===== src/rtl/afe_pkg.sv =====
// Shared definitions for the AFE command path: opcode and run-state encodings
// plus the bit-field layout of a command word.
package afe_pkg;

  typedef enum logic [1:0] {
    OP_NOOP  = 2'b00,
    OP_START = 2'b01,
    OP_STOP  = 2'b10,
    OP_RSVD  = 2'b11
  } opcode_t;

  typedef enum logic [1:0] {
    ST_IDLE     = 2'd0,
    ST_ARM      = 2'd1,
    ST_RUNNING  = 2'd2,
    ST_STOPPING = 2'd3
  } run_state_t;

  localparam int OPCODE_MSB  = 15;
  localparam int OPCODE_LSB  = 14;
  localparam int VALUE_MSB   = 13;
  localparam int VALUE_LSB   = 0;
  localparam int VALUE_WIDTH = VALUE_MSB - VALUE_LSB + 1;

endpackage


===== src/rtl/run_controller.sv =====
// Acquisition run-state controller: validates commands against the run state,
// arms the AFE for a fixed window, and defers stops to the next frame boundary.
module run_controller
  import afe_pkg::*;
#(
  parameter int CMD_WIDTH     = 16,
  parameter int COUNT_WIDTH   = 32,
  parameter int VAL_SHIFT     = 2,
  parameter int MIN_COUNT     = 64,
  parameter int DEFAULT_COUNT = 5000,
  parameter int ARM_CYCLES    = 16
) (
  input  logic                   clk_in,
  input  logic                   reset_n,
  input  logic [CMD_WIDTH-1:0]   cmd_word,
  input  logic                   cmd_valid,
  input  logic                   frame_done,
  output logic                   running,
  output logic                   afe_reset,
  output logic [COUNT_WIDTH-1:0] integration_clock_count,
  output logic                   cmd_ack,
  output logic                   cmd_nack,
  output logic                   cmd_error,
  output logic [1:0]             state_out
);

  localparam int ARM_W = $clog2(ARM_CYCLES + 1);

  run_state_t             state, state_nxt;
  logic [ARM_W-1:0]       arm_cnt, arm_nxt;
  logic [COUNT_WIDTH-1:0] count_nxt, scaled;
  logic                   ack_nxt, nack_nxt, error_nxt;
  opcode_t                opcode;
  logic [VALUE_WIDTH-1:0] value;

  // Command handshake: cmd_valid is a one-cycle strobe with no back-pressure;
  // every strobed word is answered by exactly one of cmd_ack / cmd_nack on the
  // following cycle.
  assign opcode = opcode_t'(cmd_word[OPCODE_MSB:OPCODE_LSB]);
  assign value  = cmd_word[VALUE_MSB:VALUE_LSB];
  assign scaled = COUNT_WIDTH'(value) << VAL_SHIFT;

  always_comb begin
    state_nxt = state;
    arm_nxt   = arm_cnt;
    count_nxt = integration_clock_count;
    ack_nxt   = 1'b0;
    nack_nxt  = 1'b0;
    error_nxt = cmd_error;

    case (state)
      ST_ARM: begin
        if (arm_cnt <= ARM_W'(1)) state_nxt = ST_RUNNING;
        else                      arm_nxt   = arm_cnt - ARM_W'(1);
      end
      ST_STOPPING: if (frame_done) state_nxt = ST_IDLE;
      default: ;
    endcase

    // Commands override the autonomous transitions above.
    if (cmd_valid) begin
      case (opcode)
        OP_NOOP: ack_nxt = 1'b1;
        OP_START: begin
          if (state == ST_IDLE) begin
            ack_nxt   = 1'b1;
            count_nxt = (scaled < COUNT_WIDTH'(MIN_COUNT)) ? COUNT_WIDTH'(MIN_COUNT) : scaled;
            arm_nxt   = ARM_W'(ARM_CYCLES);
            state_nxt = ST_ARM;
          end else begin
            nack_nxt  = 1'b1;
            error_nxt = 1'b1;
          end
        end
        OP_STOP: begin
          ack_nxt = 1'b1;
          case (state)
            ST_ARM:     state_nxt = ST_IDLE;
            ST_RUNNING: state_nxt = frame_done ? ST_IDLE : ST_STOPPING;
            default: ;
          endcase
        end
        default: begin
          nack_nxt  = 1'b1;
          error_nxt = 1'b1;
        end
      endcase
    end
  end

  always_ff @(posedge clk_in or negedge reset_n) begin
    if (!reset_n) begin
      state                   <= ST_IDLE;
      arm_cnt                 <= '0;
      integration_clock_count <= COUNT_WIDTH'(DEFAULT_COUNT);
      cmd_ack                 <= 1'b0;
      cmd_nack                <= 1'b0;
      cmd_error               <= 1'b0;
      running                 <= 1'b0;
      afe_reset               <= 1'b0;
    end else begin
      state                   <= state_nxt;
      arm_cnt                 <= arm_nxt;
      integration_clock_count <= count_nxt;
      cmd_ack                 <= ack_nxt;
      cmd_nack                <= nack_nxt;
      cmd_error               <= error_nxt;
      // Level outputs follow the next state so they align with state_out.
      running                 <= (state_nxt == ST_RUNNING) || (state_nxt == ST_STOPPING);
      afe_reset               <= (state_nxt == ST_ARM);
    end
  end

  assign state_out = state;

endmodule


===== config.mk =====
export PLATFORM = asap7
export DESIGN_NAME = run_controller
export DESIGN_NICKNAME = d
export VERILOG_FILES = /design/src/rtl/afe_pkg.sv /design/src/rtl/run_controller.sv
export SDC_FILE = /design/constraint.sdc
export NUM_CORES = 1
export LEC_CHECK = 0
export BUFFER_PORTS_ARGS = -buffer_cell BUFx4_ASAP7_75t_R
export CAP_MARGIN = 5
export CELL_PAD_IN_SITES_DETAIL_PLACEMENT = 0
export CELL_PAD_IN_SITES_GLOBAL_PLACEMENT = 2
export CORE_MARGIN = 2
export CORE_UTILIZATION = 32
export CORNER = TC
export DETAILED_ROUTE_END_ITERATION = 8
export GPL_TIMING_DRIVEN = 0
export MAX_ROUTING_LAYER = M5
export PLACE_DENSITY = 0.83
export SKIP_LAST_GASP = 1
export SYNTH_ARGS = -nofsm -noshare
export SYNTH_HDL_FRONTEND = slang
export SYNTH_SLANG_ARGS = --single-unit

===== constraint.sdc =====
# times in ps, capacitances in fF
create_clock -name clk_in -period 381 [get_ports clk_in]
set_input_delay 19.05 -clock clk_in [delete_from_list [all_inputs] [get_ports clk_in]]
set_output_delay 19.05 -clock clk_in [all_outputs]
set_load 1 [all_outputs]

===== asap7_excerpts/config.mk =====
# Excerpt of asap7/config.mk
# A value set with ?= is a default, which the design's own settings replace.
export DONT_USE_CELLS          = *x1p*_ASAP7* *xp*_ASAP7*
export DONT_USE_CELLS          += SDF* ICG*
export MIN_ROUTING_LAYER       ?= M2
export MIN_CLK_ROUTING_LAYER   ?= M4
export MAX_ROUTING_LAYER       ?= M7

===== asap7_excerpts/tech.lef =====
# Excerpt of asap7/lef/asap7_tech_1x_201209.lef
LAYER M2
  TYPE ROUTING ;
  DIRECTION HORIZONTAL ;
  WIDTH 0.018 ;
  PITCH 0.045 0.036 ;
END M2
LAYER M3
  TYPE ROUTING ;
  DIRECTION VERTICAL ;
  PITCH 0.036 ;
  WIDTH 0.018 ;
END M3
LAYER M4
  TYPE ROUTING ;
  DIRECTION HORIZONTAL ;
  PITCH 0.048 ;
  WIDTH 0.024 ;
END M4
LAYER M5
  TYPE ROUTING ;
  DIRECTION VERTICAL ;
  PITCH 0.048 ;
  WIDTH 0.024 ;
END M5
LAYER M6
  TYPE ROUTING ;
  DIRECTION HORIZONTAL ;
  PITCH 0.064 ;
  WIDTH 0.032 ;
END M6
LAYER M7
  TYPE ROUTING ;
  DIRECTION VERTICAL ;
  PITCH 0.064 ;
  WIDTH 0.032 ;
  TYPE ROUTING ;
  DIRECTION VERTICAL ;
END M7
# Excerpt of asap7/lef/asap7sc7p5t_28_R_1x_220121a.lef
SITE asap7sc7p5t
  CLASS CORE ;
  SIZE 0.054 BY 0.270 ;
END asap7sc7p5t

===== asap7_excerpts/setRC.tcl =====
# Excerpt of asap7/setRC.tcl
# Resistance in kohm and capacitance in fF, per um of wire. Final timing uses extracted values instead.
set_layer_rc -layer M2 -resistance 4.62311E-02 -capacitance 1.84542E-01
set_layer_rc -layer M3 -resistance 3.63251E-02 -capacitance 1.53955E-01
set_layer_rc -layer M4 -resistance 2.03083E-02 -capacitance 1.89434E-01
set_layer_rc -layer M5 -resistance 1.93005E-02 -capacitance 1.71593E-01
set_layer_rc -layer M6 -resistance 1.18619E-02 -capacitance 1.76146E-01
set_layer_rc -layer M7 -resistance 1.25311E-02 -capacitance 1.47030E-01
set_wire_rc -signal -resistance 3.23151E-02 -capacitance 1.73323E-01
set_wire_rc -clock -resistance 5.13971E-02 -capacitance 1.44549E-01

===== asap7_excerpts/cells.lib =====
/* An excerpt, not the whole library; the values are those that the flow read. It holds, for a
   selection of cell families, the type with the most instances after synthesis of the first run. It
   also covers part of the worst setup path after synthesis of the first run. Some of that path's
   arcs have their delay table, with only the index points near the path's slews and loads. All
   files have the units and conditions of the first. Other cells, attributes and tables are omitted.
   */
/* asap7/lib/NLDM/asap7sc7p5t_INVBUF_RVT_TT_nldm_220122.lib.gz */
library (asap7sc7p5t_INVBUF_RVT_TT_nldm_211120) {
  delay_model : table_lookup;
  capacitive_load_unit (1,ff);
  leakage_power_unit : "1pW";
  time_unit : "1ps";
  voltage_unit : "1V";
  nom_temperature : 25;
  nom_voltage : 0.7;
  operating_conditions (PVT_0P7V_25C) {
    process : 1;
    temperature : 25;
    voltage : 0.7;
  }
  lu_table_template (delay_template_7x7_x1) {
    variable_1 : input_net_transition;
    variable_2 : total_output_net_capacitance;
  }
  cell (BUFx2_ASAP7_75t_R) {
    area : 0.0729;
    leakage_power () {
      value : 136.426;
    }
    pin (Y) {
      direction : output;
      function : "A";
    }
    pin (A) {
      direction : input;
      capacitance : 0.534279;
    }
  }
  cell (BUFx3_ASAP7_75t_R) {
    area : 0.08748;
    pin (Y) {
      direction : output;
      function : "A";
      timing () {
        related_pin : "A";
        timing_sense : positive_unate;
        timing_type : combinational;
        cell_fall (delay_template_7x7_x1) {
          index_1 ("10, 20, 40");
          index_2 ("2.88, 5.76, 11.52");
          values ( \
            "20.5664, 24.3236, 30.9962", \
            "24.2364, 27.9728, 34.4761", \
            "30.5576, 34.4179, 41.1153" \
          );
        }
      }
    }
    pin (A) {
      direction : input;
      capacitance : 0.62959;
    }
  }
  cell (INVx1_ASAP7_75t_R) {
    area : 0.04374;
    leakage_power () {
      value : 51.1588;
    }
    pin (Y) {
      direction : output;
      function : "!A";
    }
    pin (A) {
      direction : input;
      capacitance : 0.619928;
    }
  }
}
/* asap7/lib/NLDM/asap7sc7p5t_SEQ_RVT_TT_nldm_220123.lib */
library (asap7sc7p5t_SEQ_RVT_TT_nldm_220123) {
  lu_table_template (delay_template_7x7) {
    variable_1 : input_net_transition;
    variable_2 : total_output_net_capacitance;
  }
  cell (DFFASRHQNx1_ASAP7_75t_R) {
    area : 0.37908;
    leakage_power () {
      value : 288.555;
    }
    pin (QN) {
      direction : output;
      function : "IQN";
      timing () {
        related_pin : "CLK";
        timing_sense : non_unate;
        timing_type : rising_edge;
        cell_rise (delay_template_7x7) {
          index_1 ("5, 10");
          index_2 ("1.44, 2.88, 5.76");
          values ( \
            "56.4726, 65.0016, 79.1087", \
            "58.1956, 66.7304, 80.8384" \
          );
        }
      }
    }
    pin (CLK) {
      direction : input;
      capacitance : 0.462899;
    }
    pin (D) {
      direction : input;
      capacitance : 0.561679;
    }
    pin (RESETN) {
      direction : input;
      capacitance : 0.73979;
    }
    pin (SETN) {
      direction : input;
      capacitance : 1.07945;
    }
    ff (IQN,IQNN) {
      clear : "!SETN";
      clocked_on : "CLK";
      next_state : "!D";
      preset : "!RESETN";
    }
  }
}
/* asap7/lib/NLDM/asap7sc7p5t_SIMPLE_RVT_TT_nldm_211120.lib.gz */
library (asap7sc7p5t_SIMPLE_RVT_TT_nldm_211120) {
  lu_table_template (delay_template_7x7_x1) {
    variable_1 : input_net_transition;
    variable_2 : total_output_net_capacitance;
  }
  cell (AND2x2_ASAP7_75t_R) {
    area : 0.08748;
    leakage_power () {
      value : 149.786;
    }
    pin (Y) {
      direction : output;
      function : "(A * B)";
    }
    pin (A) {
      direction : input;
      capacitance : 0.483326;
    }
    pin (B) {
      direction : input;
      capacitance : 0.526322;
    }
  }
  cell (NAND2x1_ASAP7_75t_R) {
    area : 0.08748;
    pin (Y) {
      direction : output;
      function : "(!A) + (!B)";
      timing () {
        related_pin : "B";
        timing_sense : negative_unate;
        timing_type : combinational;
        cell_fall (delay_template_7x7_x1) {
          index_1 ("40, 80");
          index_2 ("0.72, 1.44, 2.88");
          values ( \
            "12.9037, 16.8992, 23.1671", \
            "15.9811, 21.3879, 30.0204" \
          );
        }
      }
    }
    pin (A) {
      direction : input;
      capacitance : 0.990183;
    }
    pin (B) {
      direction : input;
      capacitance : 0.990331;
    }
  }
  cell (NAND3x1_ASAP7_75t_R) {
    area : 0.16038;
    pin (Y) {
      direction : output;
      function : "(!A) + (!B) + (!C)";
      timing () {
        related_pin : "B";
        timing_sense : negative_unate;
        timing_type : combinational;
        cell_rise (delay_template_7x7_x1) {
          index_1 ("10, 20, 40, 80");
          index_2 ("0.72, 1.44");
          values ( \
            "13.9522, 16.9927", \
            "17.5412, 20.597", \
            "23.6048, 27.4735", \
            "32.4495, 37.5574" \
          );
        }
      }
    }
    pin (A) {
      direction : input;
      capacitance : 1.29358;
    }
    pin (B) {
      direction : input;
      capacitance : 1.26033;
    }
    pin (C) {
      direction : input;
      capacitance : 1.208;
    }
  }
  cell (OR4x1_ASAP7_75t_R) {
    area : 0.10206;
    pin (Y) {
      direction : output;
      function : "(A) + (B) + (C) + (D)";
      timing () {
        related_pin : "D";
        timing_sense : positive_unate;
        timing_type : combinational;
        cell_fall (delay_template_7x7_x1) {
          index_1 ("5, 10, 20");
          index_2 ("1.44, 2.88, 5.76");
          values ( \
            "40.7448, 47.3437, 58.3922", \
            "41.7428, 48.3407, 59.393", \
            "43.6281, 50.2253, 61.2706" \
          );
        }
      }
    }
    pin (A) {
      direction : input;
      capacitance : 0.596175;
    }
    pin (B) {
      direction : input;
      capacitance : 0.551855;
    }
    pin (C) {
      direction : input;
      capacitance : 0.547777;
    }
    pin (D) {
      direction : input;
      capacitance : 0.567232;
    }
  }
}

# Yosys cells after proc, flatten, opt, wreduce, memory -nomap -nowiden
# Index checks and enable logic that the tools add are counted.
[op_classes]
reduce_logical = 6
n_lt_le_gt_ge = 2
add_sub_neg = 1
mux = 22
div = 0
n_bitwise = 1
shift = 0
n_mul = 0
eq_ne = 9
[ops]
columns = ["operator", "n"]
rows = [
  ["5-bit 2-to-1 mux", 5],
  ["16-bit by 7-bit less-than comparator with 1-bit output, second input constant", 1],
  ["16-bit 2-to-1 mux", 1],
  ["2-bit case mux with 2 select lines", 3],
  ["2-bit == test, second input constant", 5],
  ["2-bit 2-to-1 mux", 5],
  ["2-bit by 1-bit == test with 1-bit output, second input constant", 3],
  ["1-bit case mux with 2 select lines", 3],
  ["3-bit AND reduction", 2],
  ["5-bit by 1-bit <= comparator with 1-bit output, second input constant", 1],
  ["1-bit 2-to-1 mux", 5],
  ["5-bit by 1-bit subtractor with 5-bit output, second input constant", 1],
  ["2-bit zero test", 2],
  ["2-bit != test, second input constant", 1],
  ["2-bit OR reduction", 1],
  ["1-bit logical OR", 1],
  ["1-bit NOT", 1],
]
[totals]
ram_bits = 0
in_bits = 20
reg_bits = 44
out_inout_bits = 39
latch_bits = 0
mem_bits_ro = 0
wordCells = 49
n_memories = 0

# Depth between registers and ports, before layout
# Gate-level depths: netlist of the first run.
[logic_depth]
ltp_word = 8
ltp_mapped = 5
depth_no_buf = 4

# Worst setup path before layout of the first run
# Ideal clock, no wire load.
[synth_timing]
kind = "reg2reg"
from = "register state[0], in the netlist state_out[0]"
to = "register state[0], in the netlist state_out[0]"
setup_time_ps = 28.5
path_buffers = 1
path_stages_with_launch = 5
required_time_ps = 352.5
arrival_time_ps = 189.3
path_slack_ps = 163.2
period_less_slack_ps = 217.8
cell_sequence = "DFFASRHQNx1 -> NAND2x1 -> OR4x1 -> BUFx3 -> NAND3x1"
[synth_between]
elab_chain_len = 5
word_cells_on_any_way = 11
cone_classes = "3 x eq/ne; 7 x mux; 1 x reduce/logical"
[synth_rtl]
columns = ["item", "line_no", "source"]
rows = [
  ["from (decl)", "run_controller.sv:29", "run_state_t state, state_nxt;"],
  ["from (signal assigned)", "run_controller.sv:102", "state <= state_nxt;"],
  ["2-bit == test, or another cell as far along", "run_controller.sv:51", "case (state)"],
  ["2-bit case mux with 2 select lines", "run_controller.sv:51", ""],
  ["2-bit case mux with 2 select lines or 2-bit 2-to-1 mux (tied branches)", "run_controller.sv:77, run_controller.sv:65", ""],
  ["2-bit case mux with 2 select lines", "run_controller.sv:62", "case (opcode)"],
  ["2-bit 2-to-1 mux *", "run_controller.sv:61", "if (cmd_valid) begin"],
  ["net state_nxt[0]", "run_controller.sv:29", ""],
]
# The timed path passes the listed nets; every way through them passes the cells marked *.
# A chain may end at the register's enable or synchronous reset.

# The excerpt's cells in the synthesized netlist of the first run
[synth_cell_usage]
columns = ["cell_type", "n", "area_um2"]
rows = [
  ["DFFASRHQNx1", 25, 9.477],
  ["INVx1", 23, 1.006],
  ["BUFx2", 19, 1.385],
  ["AND2x2", 11, 0.962],
  ["OR4x1", 5, 0.510],
  ["NAND2x1", 4, 0.350],
  ["BUFx3", 3, 0.262],
  ["NAND3x1", 1, 0.160],
  ["types not in the excerpt (19)", 46, 4.622],
  ["all cells", 137, 18.735],
]

# Slew, load and delay along the worst setup path after synthesis of the first run
# Ideal clock, no wire load.
[synth_launch]
kind = "reg2reg"
launch_clk_at_ps = 0.0
[synth_arcs]
columns = ["cell_type", "arc", "edges", "in_slew_ps", "fanout", "load_cap_fF", "cell_delay_ps", "t_out_ps"]
rows = [
  ["DFFASRHQNx1", "CLK->QN", "rise->rise", 0.0, 6, 4.77, 72.5, 72.5],
  ["NAND2x1", "B->Y", "rise->fall", 55.0, 2, 1.09, 16.4, 88.9],
  ["OR4x1", "D->Y", "fall->fall", 19.7, 4, 2.78, 49.7, 138.6],
  ["BUFx3", "A->Y", "fall->fall", 28.1, 10, 7.95, 33.1, 171.7],
  ["NAND3x1", "B->Y", "fall->rise", 22.5, 1, 0.56, 17.6, 189.3],
]
[synth_path_end]
arrival_time_ps = 189.3
required_time_ps = 352.5
path_slack_ps = 163.2

==> results.py, run 1 <==
metrics = {
    "run_status": {
        "status": "complete, no violations",
    },
    "final_layout": {
        "fin_cells": 289,
        "syn2layout_area_growth_pct": 47.1,
        "fillCellCount": 316,
        "final_area_sq_um": 27.6,
        "regArea_sq_um": 9.48,
        "n_antenna_cell": 0,
        "multi_input_area_sq_um": 6.46,
        "final_nets": 256,
        "drive_gt1_frac": 0.443,
    },
    "placement": {
        "finalWeightedCongestion": 0.589,
        "io_buffer_count": 40,
        "dpl.cell_count": 272,
        "hpwlAfterDp_um": 375,
        "pre_cts_ws_ps": 146,
        "post_dp_cell_area_sq_um": 26.2,
    },
    "cts": {
        "ctsHtreeMaxLevel": 1,
        "cts_tree": "done",
        "insertion_delay_ps": 51,
        "clk_pin_slew_ps": 45,
        "cts_made_buffers": 3,
        "holdBufCountCts": 12,
        "root_buffer": "BUFx2",
        "cts.path.max_buffers": 2,
        "post-cts-setup-buffers": 0,
        "cts_resized": 0,
        "cts.sinks": 25,
    },
    "synthesis": {
        "synth.cell_area_sq_um": 18.7,
        "ys_ff_latch": 25,
        "synth_cell_type_count": 27,
        "synthDominantCellAreaShare": 0.506,
        "syn_area_per_cell_sq_um": 0.137,
        "ys.warnings.count": 1,
        "synth_flop_cell": "DFFASRHQNx1",
        "synthTopCellsByArea": "DFFASRHQNx1 51%, BUFx2 7.4%, INVx1 5.4%, AND2x2 5.1%, AO21x1 4.7%",
        "async_flop_share": 1.00,
        "syn_inst": 137,
        "yosysTopAreaCell": "DFFASRHQNx1",
        "synth_seq_area_share": 0.506,
        "netlist_top_cells_count": "25 x DFFASRHQNx1, 23 x INVx1, 19 x BUFx2, 11 x AND2x2, 10 x AO21x1",
        "yosysMostFrequentCell": "DFFASRHQNx1",
    },
    "floorplanning": {
        "initial_core_util": 0.340,
        "die_area_sq_um": 136,
        "core_region_area_sq_um": 55.1,
        "fp-row-count": 27,
        "design.portCount": 59,
        "die-width_um": 11.7,
        "die_height_um": 11.7,
    },
    "critical_path": {
        "worstRegToRegCells": 4,
        "timing.rr.start": "state_out[0]$_DFF_PN0_",
        "required_ps": 362,
        "setup.worst_path.end": "state_out[1]",
        "cp-startpoint": "running$_DFF_PN0_",
        "crit_path_end_kind": "output pin",
        "critical_path_arrival_ps": 220,
        "r2r_setup_slack_ps": 145,
        "worstPathMaxFanout": 6,
        "r2r-end": "state_out[0]$_DFF_PN0_",
        "path_class": "reg -> out",
        "critical_path.startpoint_type": "flop",
    },
    "route": {
        "wl_m2_um": 176,
        "detail-route-antenna-nets": 0,
        "m4_length_um": 45,
        "vias": 1416,
        "dr.pass1.iters": 3,
        "drt-wirelength-per-cell_um": 1.57,
        "wl_m3_um": 205,
        "vias_per_cell": 4.90,
        "routed_wl_um": 453,
        "drcViolationCount": 0,
        "drtIter0Drc": 28,
    },
    "global_routing": {
        "grt_use_total": 0.0537,
        "overflow": 0,
        "grt_max_degree": 26,
        "grt_pass1_wl_um": 729,
        "grt_pass1_vias": 1475,
    },
    "timing": {
        "final.setup.tns_ps": 0,
        "skew_ps": 5.57,
        "slew_violations": 0,
        "hold_viol_final": 0,
        "fin_crit_sh": 0.627,
        "min_period_ps": 239,
        "setup_viol": 0,
        "fmax_mhz": 4190,
        "worstMarginPinSlew_ps": 119,
        "layout_setup_ws_ps": 142,
        "rsz0062_at_grt": "no",
        "relSlewSlack": 0.627,
    },
    "power_and_ir_drop": {
        "p_per_area_nw_per_um2": 12700,
        "p_comb_frac": 0.475,
        "p_seq_frac": 0.403,
        "pwr-share-clk": 0.122,
        "power_leakage_nw": 20.7,
        "vdd.ir_drop.worst_uv": 2340,
        "p_int_uw": 240,
        "p_sw_uw": 111,
        "total_power_uw": 351,
        "p_sw_frac": 0.316,
    },
    "run": {
        "maxCapViolCount": 0,
    },
    "hold_path": {
        "holdCritPathClass": "in -> reg",
    },
}
flip-flops by register name, summed over array words and instances (netlist names):
signal / flops
afe_reset: 1
cmd_ack: 1
running: 1
arm_cnt: 5
cmd_nack: 1
state_out: 1
integration_clock_count: 14
cmd_error: 1
metal layers:
metal	part of all wire	up-vias	track usage
M1	-	571	-
M2	0.39	729	0.0872
M3	0.45	84	0.0798
M4	0.099	32	0.0191
M5	0.055	0	0.0154
M6	0	0	-
M7	0	-	-
worst max-delay path, cell delays in order, from the launching register on:
cell         delay [ps]
DFFASRHQNx1          88
INVx1                34
BUFx2                26
BUFx4                23
stage by stage:
stage	util	hold slack, ps
after floorplan	-	-7.62
after global placement	0.475	33.7
after detailed placement	0.475	34.1
after CTS	0.499	0.312
after global routing	0.500	2.35
final	0.500	4.66
cells in the final DEF (no fill, tap or decap), types with 2 or more instances in the layout:
| master | count |
|---|---|
| TIELOx1 | 18 |
| OA21x2 | 2 |
| AOI21x1 | 2 |
| OR2x2 | 3 |
| BUFx2 | 35 |
| AND2x2 | 11 |
| NAND2x1 | 4 |
| OR4x1 | 5 |
| AO21x2 | 5 |
| INVx1 | 23 |
| BUFx3 | 3 |
| NOR2x1 | 2 |
| TIEHIx1 | 25 |
| OAI21x1 | 2 |
| DFFASRHQNx1 | 25 |
| AND3x1 | 8 |
| OR3x1 | 2 |
| AO21x1 | 10 |
| BUFx4 | 40 |
layout make-up:
class / count / area share
repair buffers: 53 / 0.183
plain buffers: 22 / 0.0598
multi-input cells: 64 / 0.234
well taps: 54 / 0.0571
clock buffers: 4 / 0.0153
inverters: 24 / 0.0386
flip-flops and latches: 25 / 0.344
tie cells: 43 / 0.0683
how the worst min path moves through the flow:
stage	to	start	depth (start not counted)	slack [ps]
after floorplan	integration_clock_count[12]$_DFFE_PN1P_	reset_n	0	-8
after global placement	integration_clock_count[13]$_DFFE_PN0P_	reset_n	1	34
after detailed placement	integration_clock_count[2]$_DFFE_PN0P_	reset_n	1	34
after CTS	integration_clock_count[3]$_DFFE_PN1P_	cmd_word[1]	3	0.3
after global routing	integration_clock_count[8]$_DFFE_PN1P_	cmd_word[6]	3	2
final	integration_clock_count[9]$_DFFE_PN1P_	cmd_word[7]	3	5
power groups by stage:
stage	clock network (mW)	logic, mW	registers, mW
final	0.0427	0.167	0.142
after floorplan	0	0.0989	0.142
after CTS	0.0442	0.169	0.142
after detailed placement	0	0.166	0.145
after global routing	0.0454	0.177	0.144
after global placement	0	0.165	0.144
logic make-up after synthesis:
group,count (synthesis),synth area share
AOI/OAI and AO/OA,24,0.133
xor gates and xnor gates,1,0.00856
buffers and inverters,46,0.145
DFF,25,0.506
other,2,0.00467
and+or+nand+nor,39,0.203
Note: power is estimated with default switching activity, not from simulation.
==> run 2, diff against run 1 <==
ABC_AREA = 1   (was unset)
CORE_UTILIZATION = 28   (was 32)
PLACE_DENSITY = 0.75   (was 0.83)
clock period = 210 ps   (was 381 ps; I/O delays follow)
==> run 2 against run 1 <==
Net effect:
- core utilization shrank 4.3 points
- wire length grew 5.5%
- die area grew 18%
- non-clock buffer count is 31 higher
- total power rose by 100%
- the flow now finishes with violations (setup timing)
- area after synthesis is 12% higher
- highest routed layer unchanged
- worst hold slack worse by 3.7 ps
- cell count grew 21%
- register-to-register slack worse by 150 ps
==> results.py, run 2 <==
metrics = {
    "run_status": {
        "status": "finished with violations",
        "violations": "setup timing",
    },
    "hold_path": {
        "holdCritPathClass": "in -> reg",
        "hold_end": "cmd_nack$_DFF_PN0_",
        "hp-start": "cmd_word[14]",
        "whs_path_depth": 3,
    },
    "power_and_ir_drop": {
        "p_comb_frac": 0.547,
        "pwr-share-clk": 0.086,
        "p_sw_uw": 268,
        "p_per_area_nw_per_um2": 21600,
        "p_int_uw": 441,
        "power_leakage_nw": 25.4,
        "p_seq_frac": 0.367,
        "total_power_uw": 709,
        "vdd.ir_drop.worst_uv": 4170,
        "p_sw_frac": 0.378,
    },
    "timing": {
        "hold_viol_final": 0,
        "fin_crit_sh": 1.02,
        "slew_violations": 0,
        "worstMarginPinSlew_ps": 118,
        "rsz0062_at_grt": "yes",
        "fmax_mhz": 4660,
        "final.setup.tns_ps": -30.4,
        "setup_viol": 10,
        "layout_setup_ws_ps": -4.52,
        "min_period_ps": 215,
        "skew_ps": 4.62,
        "whs_ps": 0.917,
        "relSlewSlack": 0.630,
    },
    "cts": {
        "cts.sinks": 25,
        "ctsHtreeMaxLevel": 1,
        "cts.path.max_buffers": 2,
        "root_buffer": "BUFx2",
        "insertion_delay_ps": 49,
        "cts_tree": "done",
        "cts_made_buffers": 3,
        "clk_pin_slew_ps": 42,
    },
    "floorplanning": {
        "die-width_um": 12.7,
        "fp-row-count": 31,
        "die_height_um": 12.7,
        "core_region_area_sq_um": 71.9,
        "design.portCount": 59,
        "initial_core_util": 0.292,
        "die_area_sq_um": 160,
    },
    "synthesis": {
        "syn_area_per_cell_sq_um": 0.132,
        "synthTopCellsByArea": "DFFASRHQNx1 45%, NAND2x1 11%, OAI21x1 9.5%, BUFx2 6.6%, INVx1 5.8%",
        "async_flop_share": 1.00,
        "synthDominantCellAreaShare": 0.452,
        "synth.cell_area_sq_um": 21.0,
        "syn_inst": 159,
        "yosysTopAreaCell": "DFFASRHQNx1",
        "synth_cell_type_count": 24,
        "yosysMostFrequentCell": "INVx1",
        "ys.warnings.count": 1,
        "synth_flop_cell": "DFFASRHQNx1",
        "synth_seq_area_share": 0.452,
        "netlist_top_cells_count": "28 x INVx1, 27 x NAND2x1, 25 x DFFASRHQNx1, 19 x BUFx2, 17 x OAI21x1",
        "ys_ff_latch": 25,
    },
    "placement": {
        "io_buffer_count": 40,
        "finalWeightedCongestion": 0.581,
        "pre_cts_ws_ps": -34.8,
        "hpwlAfterDp_um": 374,
        "dpl.cell_count": 302,
    },
    "critical_path": {
        "worstRegToRegCells": 7,
        "worstPathMaxFanout": 4,
        "r2r-end": "arm_cnt[1]$_DFF_PN0_",
        "timing.rr.start": "state_out[0]$_DFF_PN0_",
        "crit_path_end_kind": "flop",
        "r2r_setup_slack_ps": -5,
        "critical_path.startpoint_type": "flop",
        "crit_chain": "BUFx3 > INVx3 > NAND2x2 > AOI21x1 > NAND2x2 > BUFx3 > AOI21x1",
        "path_class": "reg -> reg",
        "critical_path_arrival_ps": 248,
        "required_ps": 243,
        "cpMaxStageDelayCell": "DFFASRHQNx1",
        "max_stage_delay_ps": 75,
    },
    "final_layout": {
        "final_cell_mix": "57 x BUFx2, 40 x BUFx4, 27 x INVx1",
        "largest_reg_flops": 14,
        "n_antenna_cell": 0,
        "drive_gt1_frac": 0.429,
        "final_nets": 310,
        "top_register": "integration_clock_count",
        "final_common_cell": "BUFx2",
        "top_regs": "integration_clock_count (14), arm_cnt (5)",
        "syn2layout_area_growth_pct": 56.8,
        "fin_cells": 351,
    },
    "route": {
        "dr.pass1.iters": 2,
        "vias": 1636,
        "detail-route-antenna-nets": 0,
        "vias_per_cell": 4.66,
        "drcViolationCount": 0,
        "routed_wl_um": 478,
        "drtIter0Drc": 37,
        "drt-wirelength-per-cell_um": 1.36,
    },
    "global_routing": {
        "grt_pass1_vias": 1651,
        "grt_use_total": 0.0477,
        "overflow": 0,
        "grt_max_degree": 26,
        "grt_pass1_wl_um": 772,
    },
    "run": {
        "maxCapViolCount": 0,
    },
}
run 2: power groups by stage:
stage	clock network, mW	registers [mW]	logic (mW)
detailed placement	0	0.271	0.337
floorplan	0	0.266	0.216
global placement	0	0.272	0.336
global route	0.0669	0.265	0.413
finish	0.0610	0.261	0.388
CTS	0.0627	0.263	0.376
run 2: metrics by stage:
stage,util,cell area [sq um]
global route,0.457,32.8
CTS,0.447,32.1
finish,0.457,32.8
global placement,0.399,28.7
floorplan,-,22.8
detailed placement,0.399,28.7
run 2: cells by family after synthesis:
logic type             after synthesis  synth area share
buffers and inverters               50             0.140
flip-flops                          25             0.452
AO/OA/AOI/OAI                       28             0.154
AND/OR/NAND/NOR                     54             0.250
other                                2           0.00418
run 2: cell type report:
| cell class | instances | area (sq um) |
|---|---|---|
| tie | 43 | 1.88 |
| multi-input combinational | 82 | 8.75 |
| inverter | 29 | 1.33 |
| clock buffer | 4 | 0.292 |
| fill | 426 | 39.0 |
| tap | 62 | 1.81 |
| sequential | 25 | 9.48 |
| timing repair buffer | 86 | 7.71 |
| buffer | 20 | 1.60 |
run 2: what timing repair did:
| item | in CTS | in global routing |
|---|---|---|
| hold buffers | 34 | 1 |
| cloned | 0 | 2 |
| pin swaps | 3 | 14 |
| resized for setup | 5 | 9 |
| setup endpoints to repair | 23 | 22 |
| setup buffers | 6 | 3 |
| hold endpoints to repair | 42 | 1 |
run 2: worst max-delay path: cells and delay by family, from the launching register on:
| family | cells | cell delay, ps |
|---|---|---|
| DFF | 1 | 75 |
| buffers and inverters | 3 | 66 |
| and+or+nand+nor | 2 | 27 |
| AOI/OAI and AO/OA | 2 | 28 |
run 2: how the worst max path moves through the flow:
| stage | from | to | slack (ps) | cells past startpoint |
|---|---|---|---|---|
| after detailed placement | running$_DFF_PN0_ | integration_clock_count[14]$_DFFE_PN0P_ | -35 | 5 |
| after floorplan | running$_DFF_PN0_ | integration_clock_count[10]$_DFFE_PN0P_ | -14 | 5 |
| after global placement | running$_DFF_PN0_ | integration_clock_count[14]$_DFFE_PN0P_ | -35 | 5 |
| after CTS | running$_DFF_PN0_ | integration_clock_count[9]$_DFFE_PN1P_ | -6 | 5 |
| after global routing | running$_DFF_PN0_ | arm_cnt[2]$_DFF_PN0_ | -12 | 6 |
| final | state_out[0]$_DFF_PN0_ | arm_cnt[1]$_DFF_PN0_ | -5 | 7 |
run 2: routing by layer:
metal,wire [um],GRT usage,share of wire,up-vias
M1,-,-,-,681
M2,170,0.0720,0.36,850
M3,231,0.0725,0.48,69
M4,39,0.0185,0.082,36
M5,36,0.0163,0.075,0
M6,0,-,0,0
M7,0,-,0,-
==> run 3, diff against run 2 <==
PLACE_DENSITY = unset   (was 0.75)
PLACE_DENSITY_LB_ADDON = 0.12   (was unset)
==> run 3 against run 2 <==
Net effect:
- the flow still finishes with violations (setup timing)
- clock power rose by 3.3%
- combinational power rose by 4%
- non-clock buffer count rose by 1
- clock skew rose by 0.34 ps
- critical path type unchanged
- largest power group unchanged
- highest routed layer unchanged
==> results.py, run 3 (same netlist as run 2, synthesis figures left out) <==
metrics = {
    "route": {
        "vias_per_cell": 4.67,
        "vias": 1645,
        "drtIter0Drc": 5,
        "drt-wirelength-per-cell_um": 1.37,
        "dr.pass1.iters": 3,
        "detail-route-antenna-nets": 0,
        "drcViolationCount": 0,
        "routed_wl_um": 482,
    },
    "power_and_ir_drop": {
        "vdd.ir_drop.worst_uv": 3810,
        "p_seq_frac": 0.360,
        "p_comb_frac": 0.554,
        "pwr-share-clk": 0.086,
        "p_sw_frac": 0.379,
        "power_leakage_nw": 26.2,
        "p_per_area_nw_per_um2": 21900,
        "p_sw_uw": 276,
        "p_int_uw": 453,
    },
    "global_routing": {
        "grt_max_degree": 26,
        "grt_use_total": 0.0487,
        "grt_pass1_vias": 1674,
        "grt_pass1_wl_um": 788,
        "overflow": 0,
    },
    "floorplanning": {
        "fp-row-count": 31,
        "die_height_um": 12.7,
        "die_area_sq_um": 160,
        "initial_core_util": 0.292,
        "design.portCount": 59,
        "core_region_area_sq_um": 71.9,
        "die-width_um": 12.7,
    },
    "timing": {
        "slew_violations": 0,
        "relSlewSlack": 0.630,
        "setup_viol": 15,
        "skew_ps": 4.97,
        "layout_setup_ws_ps": -3.86,
        "fin_crit_sh": 1.02,
        "worstMarginPinSlew_ps": 119,
        "min_period_ps": 214,
        "rsz0062_at_grt": "yes",
        "hold_viol_final": 0,
        "whs_ps": 4.21,
        "fmax_mhz": 4680,
        "final.setup.tns_ps": -27.2,
    },
    "cts": {
        "insertion_delay_ps": 50,
        "cts_made_buffers": 3,
        "cts_tree": "done",
        "clk_pin_slew_ps": 43,
        "cts.path.max_buffers": 2,
        "cts.sinks": 25,
        "ctsHtreeMaxLevel": 1,
        "root_buffer": "BUFx2",
    },
    "critical_path": {
        "worstPathMaxFanout": 6,
        "critical_path_arrival_ps": 249,
        "crit_chain": "AND2x4 > NAND3x2 > NOR2x2 > BUFx6f > NOR2x2 > AOI21x1",
        "cpMostUsedCell": "NOR2x2",
        "max_stage_delay_ps": 78,
        "crit_path_end_kind": "flop",
        "critPathTopFamily": "flip-flops",
        "required_ps": 245,
        "critical_path.startpoint_type": "flop",
        "cpMaxStageDelayCell": "DFFASRHQNx1",
        "cp_num_buf_inv": 1,
        "path_class": "reg -> reg",
    },
    "final_layout": {
        "largest_reg_flops": 14,
        "final_cell_mix": "57 x BUFx2, 38 x BUFx4, 27 x INVx1",
        "top_regs": "integration_clock_count (14), arm_cnt (5)",
        "fin_cells": 352,
        "syn2layout_area_growth_pct": 59.1,
        "final_area_sq_um": 33.3,
        "final_common_cell": "BUFx2",
        "n_antenna_cell": 0,
        "final_nets": 311,
        "top_register": "integration_clock_count",
        "drive_gt1_frac": 0.441,
        "fillCellCount": 414,
    },
    "placement": {
        "io_buffer_count": 40,
        "post_dp_cell_area_sq_um": 28.7,
        "hpwlAfterDp_um": 375,
        "dpl.cell_count": 302,
        "finalWeightedCongestion": 0.573,
    },
    "run": {
        "maxCapViolCount": 0,
    },
    "run_status": {
        "status": "finished with violations",
        "violations": "setup timing",
    },
    "hold_path": {
        "holdCritPathClass": "in -> reg",
    },
}
## run 3: cell count changes in the layout (fill, tap and decap cells not counted), moves of 2 or more
cell     before  now
BUFx3         9    7
BUFx4        40   38
NAND2x2       3    5
NAND2x1      24   22
INVx3         2    0
BUFx4f        0    2
BUFx6f        4    7
## run 3: tightest hold or removal path: stages
cell	delay (ps)
BUFx4	23
BUFx2	23
AND3x1	20
## run 3: timing repair
| action | 4_1_cts | 5_1_grt |
|---|---|---|
| resized for setup | 15 | 6 |
| cloned | 2 | 0 |
| hold endpoints to repair | 44 | 0 |
| setup buffers | 7 | 2 |
| hold buffers | 35 | 0 |
| endpoints found under the setup margin | 23 | 24 |
| pin swaps | 11 | 10 |
## run 3: final timing paths
path                                                         start                                       to  slack (ps)  depth (start not counted)
setup / recovery                            state_out[0]$_DFF_PN0_   integration_clock_count[6]$_DFFE_PN0P_          -4                          6
hold / removal                                           cmd_valid                       cmd_nack$_DFF_PN0_           4                          3
setup reg to reg                            state_out[0]$_DFF_PN0_   integration_clock_count[6]$_DFFE_PN0P_          -4                          6
hold reg to reg            integration_clock_count[12]$_DFFE_PN1P_  integration_clock_count[12]$_DFFE_PN1P_          54                          1
max in group asynchronous                                  reset_n   integration_clock_count[3]$_DFFE_PN1P_         142                          3
min in group asynchronous                                  reset_n  integration_clock_count[11]$_DFFE_PN0P_           7                          3
## run 3: metrics by stage
step	util	total power, mW	worst slack, ps
2_1_floorplan	-	0.481	-14.0
3_5_place_dp	0.399	0.609	-31.7
6_report	0.464	0.729	-3.86
4_1_cts	0.460	0.725	-5.67
3_3_place_gp	0.399	0.610	-31.5
5_1_grt	0.464	0.763	-11.9
## run 3: layout make-up
type,instances,area (sq um),share of cell area
sequential,25,9.48,0.284
multi-input combinational,82,8.92,0.268
timing repair buffer,86,7.92,0.238
tie,43,1.88,0.0564
tap,62,1.81,0.0542
buffer,21,1.69,0.0507
inverter,29,1.34,0.0402
clock buffer,4,0.292,0.00875
## run 3: routing by layer
metal	up-vias	routed length, um	GRT usage
M5	0	45	0.0215
M7	-	0	-
M1	684	-	-
M2	832	176	0.0751
M6	0	0	-
M3	85	210	0.0669
M4	44	50	0.0217
## run 3: power by group through the flow
stage	logic, mW	registers [mW]	clock network, mW
after detailed placement	0.337	0.272	0
final	0.403	0.262	0.0630
after global routing	0.428	0.267	0.0685
after global placement	0.338	0.272	0
after floorplan	0.216	0.266	0
after CTS	0.397	0.263	0.0643
